<file path="src/rtl/seven_segment_scan_controller.sv">
// ----------------------------------------------------------------------------
// seven_segment_scan_controller
//
// Time-multiplexed scan controller for a NUM_DIGITS-digit common-anode
// seven-segment display. A bank of DATA_WIDTH-bit digit values is scanned one
// digit per slot of REFRESH_CYCLES clocks onto a shared active-low segment
// bus. The first BLANK_CYCLES of every slot are blanked to suppress ghosting.
// New digit banks arrive over a valid/ready handshake into a pending buffer
// and are only committed to the displayed bank at a frame boundary.
//
// Ports:
//   clk         clock, all state on the rising edge
//   rst_n       asynchronous active-low reset
//   load_valid  a new digit bank is offered
//   load_data   digit k lives in bits [k*DATA_WIDTH +: DATA_WIDTH]
//   load_ready  pending buffer empty, a load can be accepted
//   digit_en    per-digit enable, sampled live
//   seg_out     active-low segments {g,f,e,d,c,b,a} of the scanned digit
//   anode_out   active-low digit select, at most one bit low
//   scan_index  digit currently being scanned
//   frame_tick  one-cycle pulse at each frame start
// ----------------------------------------------------------------------------
module seven_segment_scan_controller #(
   parameter int unsigned NUM_DIGITS     = 4,
   parameter int unsigned DATA_WIDTH     = 3,
   parameter int unsigned RESULT_WIDTH   = 7,
   parameter int unsigned REFRESH_CYCLES = 1000,
   parameter int unsigned BLANK_CYCLES   = 16,
   localparam int unsigned IDX_W         = $clog2(NUM_DIGITS)
) (
   input  logic                             clk,
   input  logic                             rst_n,
   input  logic                             load_valid,
   input  logic [NUM_DIGITS*DATA_WIDTH-1:0] load_data,
   output logic                             load_ready,
   input  logic [NUM_DIGITS-1:0]            digit_en,
   output logic [RESULT_WIDTH-1:0]          seg_out,
   output logic [NUM_DIGITS-1:0]            anode_out,
   output logic [IDX_W-1:0]                 scan_index,
   output logic                             frame_tick
);

   localparam int unsigned SLOT_W = $clog2(REFRESH_CYCLES);
   localparam int unsigned BANK_W = NUM_DIGITS * DATA_WIDTH;

   localparam logic [SLOT_W-1:0] SLOT_LAST = SLOT_W'(REFRESH_CYCLES - 1);
   localparam logic [SLOT_W-1:0] BLANK_END = SLOT_W'(BLANK_CYCLES);
   localparam logic [IDX_W-1:0]  IDX_LAST  = IDX_W'(NUM_DIGITS - 1);

   typedef enum logic {
      ST_BLANK = 1'b0,
      ST_SHOW  = 1'b1
   } slot_state_e;

   localparam slot_state_e ST_RESET = (BLANK_CYCLES > 0) ? ST_BLANK : ST_SHOW;

   // Segment glyph for digit values 0..7; anything else is dark.
   function automatic logic [RESULT_WIDTH-1:0] glyph(input logic [DATA_WIDTH-1:0] v);
      logic [6:0] g;
      case (32'(v))
         0:       g = 7'b1000000;
         1:       g = 7'b1111001;
         2:       g = 7'b0100100;
         3:       g = 7'b0110000;
         4:       g = 7'b0011001;
         5:       g = 7'b0010010;
         6:       g = 7'b0000010;
         7:       g = 7'b1111000;
         default: g = 7'b1111111;
      endcase
      return RESULT_WIDTH'(g);
   endfunction

   // ------------------------------------------------------------------
   // State
   // ------------------------------------------------------------------
   logic [SLOT_W-1:0]       slot_cnt_q,     slot_cnt_d;
   logic [IDX_W-1:0]        digit_idx_q,    digit_idx_d;
   slot_state_e             state_q,        state_d;
   logic [BANK_W-1:0]       active_q,       active_d;
   logic [BANK_W-1:0]       pending_q,      pending_d;
   logic                    pending_full_q, pending_full_d;
   logic [RESULT_WIDTH-1:0] seg_q,          seg_d;
   logic [NUM_DIGITS-1:0]   anode_q,        anode_d;
   logic [IDX_W-1:0]        scan_index_q,   scan_index_d;
   logic                    frame_tick_q,   frame_tick_d;

   logic slot_wrap;
   logic frame_wrap;
   logic accept;
   logic commit;

   // ------------------------------------------------------------------
   // Scan counters and load/commit datapath
   // ------------------------------------------------------------------
   always_comb begin
      slot_wrap  = (slot_cnt_q == SLOT_LAST);
      frame_wrap = slot_wrap && (digit_idx_q == IDX_LAST);

      slot_cnt_d  = slot_wrap ? '0 : slot_cnt_q + 1'b1;
      digit_idx_d = digit_idx_q;
      if (slot_wrap) begin
         digit_idx_d = frame_wrap ? '0 : digit_idx_q + 1'b1;
      end

      // Accept and commit are mutually exclusive: accept needs an empty
      // pending buffer, commit needs a full one.
      accept = load_valid && !pending_full_q;
      commit = frame_wrap && pending_full_q;

      pending_d      = accept ? load_data : pending_q;
      active_d       = commit ? pending_q : active_q;
      pending_full_d = pending_full_q;
      if (accept) begin
         pending_full_d = 1'b1;
      end else if (commit) begin
         pending_full_d = 1'b0;
      end
   end

   // ------------------------------------------------------------------
   // Per-slot FSM: next-state logic
   // ------------------------------------------------------------------
   // The state tracks the counter value it is paired with, so it is
   // derived from the next slot count rather than the current one.
   always_comb begin
      state_d = (slot_cnt_d < BLANK_END) ? ST_BLANK : ST_SHOW;
   end

   // ------------------------------------------------------------------
   // Per-slot FSM: output logic (registered one cycle later)
   // ------------------------------------------------------------------
   always_comb begin
      logic [DATA_WIDTH-1:0] cur_val;
      logic                  cur_en;

      cur_val = '0;
      cur_en  = 1'b0;
      for (int unsigned k = 0; k < NUM_DIGITS; k++) begin
         if (digit_idx_q == IDX_W'(k)) begin
            cur_val = active_q[k*DATA_WIDTH +: DATA_WIDTH];
            cur_en  = digit_en[k];
         end
      end

      seg_d   = '1;
      anode_d = '1;
      if ((state_q == ST_SHOW) && cur_en) begin
         seg_d   = glyph(cur_val);
         anode_d = ~(NUM_DIGITS'(1) << digit_idx_q);
      end

      scan_index_d = digit_idx_q;
      frame_tick_d = (slot_cnt_q == '0) && (digit_idx_q == '0);
   end

   // ------------------------------------------------------------------
   // State register
   // ------------------------------------------------------------------
   always_ff @(posedge clk or negedge rst_n) begin
      if (!rst_n) begin
         slot_cnt_q     <= '0;
         digit_idx_q    <= '0;
         state_q        <= ST_RESET;
         active_q       <= '0;
         pending_q      <= '0;
         pending_full_q <= 1'b0;
         seg_q          <= '1;
         anode_q        <= '1;
         scan_index_q   <= '0;
         frame_tick_q   <= 1'b0;
      end else begin
         slot_cnt_q     <= slot_cnt_d;
         digit_idx_q    <= digit_idx_d;
         state_q        <= state_d;
         active_q       <= active_d;
         pending_q      <= pending_d;
         pending_full_q <= pending_full_d;
         seg_q          <= seg_d;
         anode_q        <= anode_d;
         scan_index_q   <= scan_index_d;
         frame_tick_q   <= frame_tick_d;
      end
   end

   assign load_ready = ~pending_full_q;
   assign seg_out    = seg_q;
   assign anode_out  = anode_q;
   assign scan_index = scan_index_q;
   assign frame_tick = frame_tick_q;

endmodule

</file>
<file path="config.mk">
export PLATFORM = ihp-sg13g2
export DESIGN_NAME = seven_segment_scan_controller
export DESIGN_NICKNAME = d
export VERILOG_FILES = /design/src/rtl/seven_segment_scan_controller.sv
export SDC_FILE = /design/constraint.sdc
export NUM_CORES = 1
export LEC_CHECK = 0
export BUFFER_PORTS_ARGS = -buffer_cell sg13g2_buf_2
export CAP_MARGIN = 20
export CORE_MARGIN = 35
export CORE_UTILIZATION = 55
export DETAILED_ROUTE_END_ITERATION = 6
export PLACE_DENSITY = 0.92
export SLEW_MARGIN = 20
export SYNTH_ARGS = -nofsm -noshare
export SYNTH_HDL_FRONTEND = slang
export SYNTH_SLANG_ARGS = --single-unit
</file>
<file path="constraint.sdc">
create_clock -name clk -period 1.5 [get_ports clk]
set_clock_uncertainty 0.15 [all_clocks]
set_input_delay 0.15 -clock clk [delete_from_list [all_inputs] [get_ports clk]]
set_output_delay 0.15 -clock clk [all_outputs]
set_load 0.01 [all_outputs]
</file>
# After elaboration in Yosys (flattened, before gate mapping)
# Memory sizes are Yosys's and may differ from the RTL's.
# Index checks and enable logic that the tools add are counted.
# Widths: inputs -> output; s select.
# word_totals
latch_bits	0
mem_bits_ro	56
output_inout_bits	15
input_bits	19
elab_cells	45
ram_bits	0
mem_count	1
reg_bits	52
# classes
mul	0
addsub	2
eq_ne	4
div_mod_pow	0
n_reduce_logical	9
n_bitwise	2
magnitude_cmp	1
shifts	1
muxes	15
# mem_list
name	depth	word_bits	read_ports	rd_ports_with_merged_regs	write_ports	line	source
(name not given)	8	7	1	0	0	60	case (32'(v))
# op_table
op	n
$mux 3	4
$add 10x1->10 const B	1
$eq 10x10->1 const B	1
$logic_not 10->1	1
$lt 10x5->1 const B	1
$mux 10	1
$mux 1	7
$mux 7	1
$logic_and 1x1->1	5
$eq 2x2->1 const B	2
$mux 4	1
$not 4->4	1
$shl 1x2->4 const A	1
$add 2x1->2 const B	1
$eq 2x1->1 const B	1
$logic_not 2->1	1
$mux 2	1
$reduce_bool 2->1	1
$logic_not 1->1	1
$not 1->1	1

# Depth between registers and ports, before layout
# Gate-level depths: netlist of run 1.
# logic_depth
depth_word	7
depth_mapped	6
ltp_nobuf	4

# Worst setup path after synthesis of run 1
# OpenSTA, ideal clock, no wires.
# synth_path
path_kind	register to register
from	register slot_cnt_q[0]
to	register active_q[10]
stages_incl_launch_ff	7
path_slack_ns	0.186
n_path_buf	2
setup_ns	0.122
t_required_ns	1.228
arrival_time_ns	1.042
synth_period_minus_slack_ns	1.314
path_cell_list	dfrbpq_1 -> and3_1 -> buf_4 -> and4_1 -> and4_2 -> buf_8 -> mux2_1
# synth_via
elab_chain_len	3
# synth_lines
element	line	source
start: declaration	77	logic [SLOT_W-1:0] slot_cnt_q, slot_cnt_d;
start signal: assignment	173	slot_cnt_q <= slot_cnt_d;
$eq 10x10->1	97	slot_wrap = (slot_cnt_q == SLOT_LAST);
$logic_and 1x1->1	98	frame_wrap = slot_wrap && (digit_idx_q == IDX_LAST);
$logic_and 1x1->1	109	commit = frame_wrap && pending_full_q;
end signal: assignment	176	active_q <= active_d;
end: declaration	80	logic [BANK_W-1:0] active_q, active_d;
# Every way passes these cells.
# A chain may end at the register's enable or synchronous reset.

# Worst setup path in the final report of run 1
# layout_path
from	register slot_cnt_q[7]
to	register active_q[7]
# The elaborated chain is that of the path after synthesis.

==> metrics.md, run 1 <==
| Metric | Value |
|---|---|
| Overall Power | between 2 and 3 mW |
| Slowest cell delay on critical path | roughly 0.26 ns |
| Static leakage | 160.4 nW |
| Worst hold stages | 3 |
| Synth area leader | sg13g2_dfrbpq_1 |
| Storage cell area | about 0.0025 mm^2 |
| Worst path slowest cell | sg13g2_and4_2 |
| Core area | a little under 0.007 mm^2 |
| Post-synthesis average cell area | roughly 23 um^2 |
| DR WL/cell | between 20 and 30 um |
| Cell area power density | 576.6 mW/mm^2 |
| Die area | approximately 0.024 mm^2 |
| RSZ-0062 raised after global routing | no |
| Sequential-to-total area share from yosys stat | 0.6370 |
| Final #Nets | 256 |
| Cells on worst reg2reg path | 5 |
| Prevailing post-synth register cell | sg13g2_dfrbpq_1 |
| Area Overhead vs Synth | 18.15% |
| Placed Cells | ~210 |
| Initial core utilization | 0.5930 |
| Total global-route track usage | 0.03505 |
| Fmax | 0.6830 GHz |
| Largest fanout on the critical path | 8 |
| Max capacitance violation total | 0 |
| Post-route minimum period | about 1.5 ns |
| Status | completed |
| Hold path start | load_valid |
| Final standard cell count with taps included and fillers excluded | between 200 and 250 |
| Standard-cell row count | 21 |
| Fill cell count | about 280 |
| Routability-driven placement congestion ratio | 0.4999 |
| Number of antenna violations at the first check in global routing | 0 |
| TritonCTS Buffers | 9 |
| Worst path top cell family by delay | simple AND/OR/NAND/NOR gates |
| Worst setup path class | flip-flop to flip-flop |
| TritonCTS clock tree | done |
| Count of antenna-violating nets left after detailed routing | 0 |
| Number of max-fanout violations in the final report | 0 |
| Nets in the synthesized netlist | 190 |
| Router iterations before antenna repair | 4 |
| Number of tap cells inserted | 0 |
| Final max-slew violation count | 0 |
| Number of synthesized register bits | 52 |
| Clk sinks | 52 |
| Pin count of the biggest net entering global routing | 9 |
| Largest cells by area after synthesis | sg13g2_dfrbpq_1 64%, sg13g2_mux2_1 11%, sg13g2_mux4_1 3.8% |
| H-tree levels | 3 |
| Die width | approximately 160 um |
| Number of buffers on the longest clock path | 2 |
| Root Buffer Master | sg13g2_buf_4 |
| Reg2reg end | active_q[7] |
| Clock edge transition at the registers on the reported setup and hold paths | about 0.050 ns |
| Global-route wire length before repair | about 9.4 mm |
| Hold Crit Class | primary input to flip-flop |
| Final setup viols | 0 |
| Overall overflow remaining after global route | 0 |
| Summed instance area of the synthesized netlist | 0.003999 mm^2 |
| Vias in the first global route | about 1400 |
| RR Startpoint | slot_cnt_q[7] |
| Critical path depth | 5 |
| Area share of the leading cell type in the synthesized netlist | 0.6370 |
| Transition time at the pin with the least slew margin | 0.2494 ns |
| Via count of the routed design | around 1400 |
| Reg-to-reg slack, setup | between 0.03 and 0.04 ns |
| WP data required | about 1.5 ns |
| Fraction of final layout cells sized beyond drive strength 1 | 0.1883 |
| I/O pins | 34 |
| DR vias/cell | roughly 5.8 |
| Capturing element type of the critical path | flip-flop |
| Count leader, synth | sg13g2_dfrbpq_1 |
| Ordered list of cells on the worst path | and3_1 > and4_1 > and4_2 > buf_8 > mux2_1 |
| Number of violations reported at the end of detailed-routing iteration 0 | 70 |
| Area of combinational cells with multiple inputs | 0.001276 mm^2 |
| Number of buffers and inverters on the critical path | 1 |
| Post-detailed-routing wire length | 6.185 mm |
| Fin Setup TNS | 0 ns |
| Final hold vios | 0 |
| Final critical-path share of the clock period | 0.9761 |
| Number of unique standard cell types used by synthesis | 27 |
| Ranking of synthesized cells by instance count | 52 x sg13g2_dfrbpq_1, 25 x sg13g2_mux2_1, 18 x sg13g2_inv_1, 10 x sg13g2_nor2_1, 7 x sg13g2_nor3_1 |
| First element of the critical path | slot_cnt_q[7] |
| Synthesized instance count | ~170 |
| Port Buf Inserts | 33 |
| N_diodes | 0 |
| DP HPWL | around 4.6 mm |
| Number of warnings reported in the yosys synthesis log | 1 |
| End of the worst hold path | pending_full_q |
| Vertical die dimension | approximately 160 um |
| Category of the worst setup path launch point | flip-flop |
| Skew-Pair Late Insertion Delay | about 0.23 ns |
| Maximum vdd drop | between 5000 and 6000 uV |
| Max-slew headroom at the worst pin | 0.9005 |
| Arrival time reported for the critical path endpoint | between 1 and 1.5 ns |
| Total DRC errors in the routed layout | 0 |
per-layer routing:
layer / part of all wire / routed length (um) / track usage
Metal2: 0.53 / 3248 / 0.08007
Metal4: 0.0036 / 22 / 0
Metal3: 0.47 / 2914 / 0.06183
Metal5: 0 / 0 / 0
kinds of logic (layout without fill, tap and decap cells):
family                 count (synthesis)  in the layout  synth area share
AO/OA/AOI/OAI                          9              9           0.02269
XOR/XNOR                              12             12           0.04356
buffers and inverters                 25             93           0.04401
flip-flops                            52             52            0.6370
multiplexers                          29             29            0.1515
AND/OR/NAND/NOR                       44             44            0.1012
final cells by class:
class	instances	share of cell area
flip-flops and latches	52	0.5392
clock buffers	9	0.02765
multi-input cells	94	0.2700
clock inverters	4	0.004608
inverters	18	0.02074
repair buffers	62	0.1379
per-stage QoR:
step	util	cell area, um^2	setup WS [ns]	hold slack, ns
3_5_place_dp	0.6489	4376	0.06898	0.1397
5_1_grt	0.7006	4725	0.004197	0.05330
3_3_place_gp	0.6489	4376	0.1392	0.1341
4_1_cts	0.7006	4725	0.03848	0.06079
6_report	0.7006	4725	0.03586	0.06697
2_1_floorplan	-	3999	0.1861	0.06457
cell usage in the layout, fill, tap and decap left out, drive strengths merged, types with 2 or more instances in the layout:
master / count
a21oi: 4
mux2: 25
inv: 22
nor4: 2
and3: 3
nor2b: 4
mux4: 4
and4: 2
and2: 2
xor2: 6
nand3: 5
nor3: 7
dfrbpq: 52
nand2: 6
nor2: 10
xnor2: 6
dlygate4sd3: 12
o21ai: 3
buf: 59
worst max-delay path by stage:
stage,to,slack (ns)
floorplan,active_q[10],0.19
global placement,active_q[6],0.14
detailed placement,active_q[9],0.07
CTS,active_q[7],0.04
global route,active_q[7],0.004
finish,active_q[7],0.04
power breakdown:
part           switching [mW]  internal (mW)  total [mW]
Combinational          0.0509          0.104       0.155
Clock                   0.275          0.229       0.504
Sequential             0.0481           2.02        2.07
Total                   0.374           2.35        2.72
sequential cells by signal, summed over array words and instances, names as in the netlist:
signal	cells
scan_index	2
digit_idx_q	2
seg_out	7
pending_full_q	1
pending_q	12
frame_tick	1
active_q	12
state_q	1
anode_out	4
slot_cnt_q	10
worst register-to-register path, stage delays in order, from the launching register on:
cell             delay (ns)
sg13g2_dfrbpq_1        0.23
sg13g2_and3_1          0.18
sg13g2_and4_1          0.23
sg13g2_and4_2          0.26
sg13g2_buf_8           0.12
sg13g2_mux2_1          0.17
repair_timing:
action                                  CTS  global route
gates resized for setup                   0             0
endpoints found under the setup margin    0             8
setup buffers                             0             0
hold buffers                             12             0
endpoints found under the hold margin    12             0
No activity file was read; power rests on OpenSTA's default activity.
==> inputs of run 2 (changes only) <==
- ABC_AREA: default -> 1
==> metrics.md, run 2 <==
| Metric | Value |
|---|---|
| Status | completed |
| Via count of the routed design | 1522 (+11%) |
| Number of cells upsized or downsized after cts | 0 (unchanged) |
| Transition time at the pin with the least slew margin | 0.2708 ns (+0.02140 ns) |
| Sequential power share | 0.763 (+0.005) |
| Area share of the leading cell type in the synthesized netlist | 0.6290 (-0.007991) |
| Vertical die dimension | 155.8 um (+0.35%) |
| Final #Nets | 299 (+17%) |
| Category of the worst setup path launch point | flip-flop |
| Largest cells by area after synthesis | sg13g2_dfrbpq_1 63%, sg13g2_mux2_1 11%, sg13g2_nand2_1 5.2% |
| Number of tap cells inserted | 0 (unchanged) |
| Die width | 155.8 um (+0.35%) |
| TritonCTS Buffers | 9 (unchanged) |
| Number of antenna violations at the first check in global routing | 0 (unchanged) |
| Die area | 0.02428 mm^2 (+0.70%) |
| Global-route wire length before repair | 9.756 mm (+3.8%) |
| Pre-CTS worst setup slack | 0.1772 ns (+0.1083 ns) |
| Synth area leader | sg13g2_dfrbpq_1 |
| Number of buffers on the longest clock path | 2 (unchanged) |
| Prevailing post-synth register cell | sg13g2_dfrbpq_1 |
| Total global-route track usage | 0.03585 (+0.0008006) |
| Ranking of synthesized cells by instance count | 52 x sg13g2_dfrbpq_1, 37 x sg13g2_inv_1, 29 x sg13g2_nand2_1, 24 x sg13g2_mux2_1, 23 x sg13g2_nor2_1 |
| Switching power summed over all nets | 0.3065 mW (-18%) |
| Area of all placed cells without fillers | 0.004785 mm^2 (+1.3%) |
| Placed Instance Area | 0.004420 mm^2 (+1.0%) |
| Post-detailed-routing wire length | 6.129 mm (-0.91%) |
| Most common library cell in the layout ignoring fill and taps | sg13g2_dfrbpq_1 |
| Sw Ratio | 0.1262 (-0.01118) |
| DP HPWL | 4.800 mm (+5.4%) |
| Setup ws final | 0.1794 ns (+0.1435 ns) |
| Final critical-path share of the clock period | 0.8804 (-0.09566) |
| Count of antenna-violating nets left after detailed routing | 0 (unchanged) |
| TritonCTS clock tree | done |
| Post-synthesis simple-gate area fraction | 0.1707 (+0.06952) |
| Max-slew headroom at the worst pin | 0.8920 (-0.008535) |
| DR WL/cell | 21.73 um (-16%) |
| Clock edge transition at the registers on the reported setup and hold paths | 0.05 ns (about the same) |
| Skew-Pair Late Insertion Delay | 0.23 ns (about the same) |
| Share of the synthesized area in compound gates (AO/OA/AOI/OAI) | 0.02688 (+0.004196) |
| Sequential-to-total area share from yosys stat | 0.6290 (-0.007991) |
| Fmax | 0.7572 GHz (+11%) |
| Final max-slew violation count | 0 (unchanged) |
| Synthesized instance count | 214 (+25%) |
| Dominant combinational cell family by area after synthesis | simple AND/OR/NAND/NOR gates |
| Logic pwr share | 0.031 (-0.026) |
| Area Overhead vs Synth | 18.15% (about the same) |
| Number of unique standard cell types used by synthesis | 22 (-19%) |
| Fill cell count | 301 (+9.5%) |
| Total DRC errors in the routed layout | 0 (unchanged) |
| Pin count of the biggest net entering global routing | 9 (unchanged) |
| Clk sinks | 52 (unchanged) |
| Largest fanout on the critical path | 8 (unchanged) |
| Initial core utilization | 0.5971 (+0.004159) |
| Number of warnings reported in the yosys synthesis log | 1 (unchanged) |
| Count leader, synth | sg13g2_dfrbpq_1 |
| Post-route minimum period | 1.321 ns (-0.1435 ns) |
| Static leakage | 155.7 nW (-2.9%) |
| WP data required | 1.46 ns (about the same) |
| Maximum vdd drop | 3447 uV (-38%) |
| Overall overflow remaining after global route | 0 (unchanged) |
| Router iterations before antenna repair | 4 (unchanged) |
| Number of max-fanout violations in the final report | 0 (unchanged) |
| N_diodes | 0 (unchanged) |
| H-tree levels | 3 (unchanged) |
| Port Buf Inserts | 33 (unchanged) |
| RSZ-0062 raised after global routing | no |
| Nets in the synthesized netlist | 233 (+23%) |
| Clk pwr share | 0.206 (+0.021) |
| DR vias/cell | 5.397 (-6.2%) |
| Placed Cells | 256 (+20%) |
| Number of violations reported at the end of detailed-routing iteration 0 | 55 (-21%) |
| Summed instance area of the synthesized netlist | 0.004050 mm^2 (+1.3%) |
| Final hold vios | 0 (unchanged) |
| Fin Setup TNS | 0 ns (unchanged) |
| Standard-cell row count | 21 (unchanged) |
| I/O pins | 34 (unchanged) |
| Root Buffer Master | sg13g2_buf_4 |
| XOR/XNOR Fraction of Synth Area | 0.01075 (-0.03280) |
| Arrival time reported for the critical path endpoint | 1.28 ns (-0.14 ns) |
| Number of synthesized register bits | 52 (unchanged) |
| Leading cell types in the layout, fill and taps excluded | 52 x sg13g2_dfrbpq_1, 41 x sg13g2_inv_1, 36 x sg13g2_buf_2 |
| Internal power summed over all cells | 2.123 mW (-9.7%) |
| Routability-driven placement congestion ratio | 0.5428 (+8.6%) |
| Final setup viols | 0 (unchanged) |
| Core area | 0.006782 mm^2 (+0.57%) |
| Max capacitance violation total | 0 (unchanged) |
| Final standard cell count with taps included and fillers excluded | 282 (+18%) |
| Multiplexer share of the synthesized area | 0.1075 (-0.04402) |
| Worst setup path class | flip-flop to flip-flop |
| Fraction of final layout cells sized beyond drive strength 1 | 0.1809 (-0.007433) |
| Hold Crit Class | primary input to flip-flop |
| Cell area power density | 507.7 mW/mm^2 (-12%) |
| Biggest registers after layout | active_q (12), pending_q (12), slot_cnt_q (10) |
| Post-synthesis average cell area | 18.92 um^2 (-19%) |
| Capturing element type of the critical path | flip-flop |
| Vias in the first global route | 1585 (+9.4%) |
==> run 2: cell count changes in the layout (fill, tap and decap cells not counted), moves of 4 or more <==
cell	before	now
sg13g2_nor3_1	7	3
sg13g2_nor2_1	10	23
sg13g2_nand2_1	6	29
sg13g2_buf_1	15	7
sg13g2_o21ai_1	3	7
sg13g2_inv_1	22	41
sg13g2_xor2_1	6	1
sg13g2_xnor2_1	6	2
sg13g2_mux4_1	4	0
sg13g2_nand3_1	5	11
==> run 2: layout make-up <==
class / count / area [um^2] / share of cell area
multi-input combinational: 123 / 1279 / 0.2673
clock inverter: 4 / 21.77 / 0.004551
inverter: 37 / 201.4 / 0.04209
sequential: 52 / 2547 / 0.5324
timing repair buffer: 57 / 604.2 / 0.1263
clock buffer: 9 / 130.6 / 0.02730
==> run 2: path summary, 6_finish.rpt <==
path,from,to,slack (ns),depth (start not counted)
hold reg to reg,digit_idx_q[0],scan_index[0],0.12,0
max in group asynchronous,rst_n,pending_q[8],0.42,4
setup reg to reg,slot_cnt_q[0],active_q[5],0.18,7
setup / recovery,slot_cnt_q[0],active_q[5],0.18,7
min in group asynchronous,rst_n,active_q[1],0.36,2
hold / removal,load_valid,pending_full_q,0.05,3
==> run 2: what timing repair did <==
action	4_1_cts	5_1_grt
hold buffers	13	0
endpoints found under the hold margin	16	0
setup buffers	0	0
==> run 2: routing by layer <==
metal | routed length (um) | share of wire | vias up | GRT usage
Metal1 | - | - | 855 | -
Metal2 | 2959 | 0.48 | 642 | 0.08010
Metal3 | 3065 | 0.50 | 25 | 0.06469
Metal4 | 104 | 0.017 | 0 | 0
Metal5 | 0 | 0 | - | 0
==> run 2: through the flow <==
step / util / hold WS [ns] / total power, mW
final: 0.7055 / 0.05052 / 2.429
after global routing: 0.7055 / 0.05262 / 2.498
after CTS: 0.7055 / 0.04392 / 2.449
after detailed placement: 0.6517 / 0.1090 / 1.934
after global placement: 0.6517 / 0.09806 / 1.932
after floorplan: - / 0.09096 / 1.889
==> run 2: logic make-up after synthesis <==
family	Yosys count
AOI/OAI and AO/OA	12
xor gates and xnor gates	3
buffers and inverters	39
and+or+nand+nor	84
muxes	24
DFF	52
==> run 2: worst max-delay path, stage by stage, from the launching register on <==
cell and delay [ns]:
sg13g2_dfrbpq_1 0.23, sg13g2_nand2_2 0.09, sg13g2_nor2_2 0.10, sg13g2_inv_1 0.06
sg13g2_nor3_2 0.11, sg13g2_nand3_1 0.15, sg13g2_buf_2 0.17, sg13g2_mux2_1 0.15
==> run 2: power by group through the flow <==
stage / clock network [mW] / registers (mW) / logic, mW
floorplan: 0 / 1.88 / 0.00976
global placement: 0 / 1.88 / 0.0543
detailed placement: 0 / 1.88 / 0.0556
CTS: 0.521 / 1.85 / 0.0762
global route: 0.566 / 1.85 / 0.0818
finish: 0.500 / 1.85 / 0.0755
==> inputs of run 3 (changes only) <==
- REMOVE_ABC_BUFFERS: default -> 1
==> metrics.md, run 3 (synthesis results as in run 2) <==
| Metric | Value |
|---|---|
| Internal power summed over all cells | 2.121 mW (about the same) |
| Clock edge transition at the registers on the reported setup and hold paths | 0.05 ns (about the same) |
| Most common library cell in the layout ignoring fill and taps | sg13g2_dfrbpq_1 |
| Global-route wire length before repair | 9.928 mm (+1.8%) |
| Max-slew headroom at the worst pin | 0.8856 (-0.006426) |
| Worst path slowest cell | sg13g2_nand3_1 |
| Capturing element type of the critical path | flip-flop |
| Initial core utilization | 0.5971 (unchanged) |
| Final #Nets | 302 (+1.0%) |
| Arrival time reported for the critical path endpoint | 1.36 ns (+0.08 ns) |
| Clk pwr share | 0.208 (+0.002) |
| Clk sinks | 52 (unchanged) |
| Ordered list of cells on the worst path | nand2_2 > nor2_2 > inv_1 > nor3_2 > nand3_1 > buf_8 > mux2_1 |
| WP data required | 1.46 ns (about the same) |
| Vertical die dimension | 155.8 um (unchanged) |
| Cell area power density | 505.3 mW/mm^2 (-0.48%) |
| H-tree levels | 3 (unchanged) |
| Root Buffer Master | sg13g2_buf_4 |
| Logic pwr share | 0.030 (about the same) |
| Final setup viols | 0 (unchanged) |
| Placed Cells | 260 (+1.6%) |
| Worst setup path class | flip-flop to flip-flop |
| Final critical-path share of the clock period | 0.9334 (+0.05293) |
| Number of tap cells inserted | 0 (unchanged) |
| Number of max-fanout violations in the final report | 0 (unchanged) |
| Post-CTS Setup Repair Bufs | 0 (unchanged) |
| Smallest hold slack | 0.005791 ns (-0.04473 ns) |
| Sequential power share | 0.761 (-0.002) |
| Static leakage | 154.4 nW (-0.86%) |
| N_diodes | 0 (unchanged) |
| Count of antenna-violating nets left after detailed routing | 0 (unchanged) |
| Die area | 0.02428 mm^2 (unchanged) |
| TritonCTS clock tree | done |
| DR vias/cell | 5.491 (+1.7%) |
| Highest routed layer | Metal5 |
| Hold Crit Class | primary input to asynchronous set/reset pin |
| I/O pins | 34 (unchanged) |
| Routed Metal3 length | 2.783 mm (-9.2%) |
| Transition time at the pin with the least slew margin | 0.2869 ns (+0.01611 ns) |
| Wire length the detailed router placed on Metal2 | 3.659 mm (+24%) |
| Final standard cell count with taps included and fillers excluded | 285 (+1.1%) |
| Vias in the first global route | 1569 (-1.0%) |
| Category of the worst setup path launch point | flip-flop |
| Max capacitance violation total | 0 (unchanged) |
| Fmax | 0.7143 GHz (-5.7%) |
| Die width | 155.8 um (unchanged) |
| Area Overhead vs Synth | 19.00% |
| Standard-cell row count | 21 (unchanged) |
| Pin count of the biggest net entering global routing | 9 (unchanged) |
| Overall Power | 2.435 mW (+0.24%) |
| Post-route minimum period | 1.400 ns (+0.07940 ns) |
| DP HPWL | 5.057 mm (+5.4%) |
| Total DRC errors in the routed layout | 0 (unchanged) |
| Sum of Metal4 wire segment lengths after detailed routing | 132 um (+27%) |
| Via count of the routed design | 1565 (+2.8%) |
| Largest fanout on the critical path | 8 (unchanged) |
| Number of buffers on the longest clock path | 2 (unchanged) |
| Final max-slew violation count | 0 (unchanged) |
| Storage cell area | 0.002547 mm^2 (unchanged) |
| Biggest registers after layout | active_q (12), pending_q (12), slot_cnt_q (10) |
| Routability-driven placement congestion ratio | 0.4924 (-9.3%) |
| Port Buf Inserts | 33 (unchanged) |
| Total global-route track usage | 0.03711 (+0.001257) |
| Number of violations reported at the end of detailed-routing iteration 0 | 75 (+36%) |
| Sw Ratio | 0.1287 (+0.002576) |
| Status | completed |
| Switching power summed over all nets | 0.3135 mW (+2.3%) |
| Number of antenna violations at the first check in global routing | 0 (unchanged) |
| Fin Setup TNS | 0 ns (unchanged) |
| Router iterations before antenna repair | 4 (unchanged) |
| Fraction of final layout cells sized beyond drive strength 1 | 0.1789 (-0.001904) |
| DR WL/cell | 23.10 um (+6.3%) |
| RSZ-0062 raised after global routing | no |
| Skew-Pair Late Insertion Delay | 0.23 ns (about the same) |
| Final core utilization | 0.7105 (+0.005083) |
| Overall overflow remaining after global route | 0 (unchanged) |
| Leading cell types in the layout, fill and taps excluded | 52 x sg13g2_dfrbpq_1, 41 x sg13g2_inv_1, 33 x sg13g2_buf_2 |
| TritonCTS Buffers | 9 (unchanged) |
| Post-detailed-routing wire length | 6.583 mm (+7.4%) |
| Fill cell count | 298 (-1.0%) |
| Slowest cell delay on critical path | 0.25 ns (+0.02 ns) |
| Final hold vios | 0 (unchanged) |
| Area of combinational cells with multiple inputs | 0.001283 mm^2 (+0.28%) |
| Core area | 0.006782 mm^2 (unchanged) |
| Maximum vdd drop | 5069 uV (+47%) |
[run 3: stage by stage]
step                worst slack [ns]  area (um^2)
global route                 0.01345         4819
detailed placement            0.1163         4467
floorplan                    0.01954         4028
global placement              0.2071         4467
finish                       0.09996         4819
CTS                          0.09680         4815
[run 3: final cells by class]
cell class	count	area share
clock buffer	9	0.02711
inverter	37	0.04179
timing repair buffer	60	0.1318
sequential	52	0.5286
multi-input combinational	123	0.2662
clock inverter	4	0.004518
[run 3: path summary, 6_finish.rpt]
| check | from | endpoint | slack (ns) | cells past startpoint |
|---|---|---|---|---|
| setup / recovery | slot_cnt_q[0] | active_q[2] | 0.1 | 7 |
| hold / removal | rst_n | active_q[2] | 0.006 | 1 |
| setup reg to reg | slot_cnt_q[0] | active_q[2] | 0.1 | 7 |
| hold reg to reg | digit_idx_q[0] | scan_index[0] | 0.12 | 0 |
| max in group asynchronous | rst_n | seg_out[3] | 0.81 | 3 |
| min in group clk | load_valid | pending_full_q | 0.06 | 3 |
[run 3: timing repair]
item,CTS,global route
gates resized for setup,0,1
hold endpoints to repair,12,0
hold buffers,12,0
setup endpoints to repair,0,1
[run 3: metal layers]
metal	track usage	up-vias
Metal3	0.05657	39
Metal2	0.09601	666
Metal4	0	3
Metal1	-	857
Metal5	0	-
[run 3: worst max-delay path, delay by kind of cell, from the launching register on]
kind | cells | cell delay, ns
muxes | 1 | 0.15
DFF | 1 | 0.23
buffers and inverters | 2 | 0.22
and+or+nand+nor | 4 | 0.55
[run 3: power groups by stage]
stage	Combinational, mW	Clock [mW]	Sequential, mW
finish	0.0742	0.507	1.85
global route	0.0807	0.558	1.85
CTS	0.0748	0.516	1.85
detailed placement	0.0558	0	1.88
global placement	0.0547	0	1.88
floorplan	0.00976	0	1.88
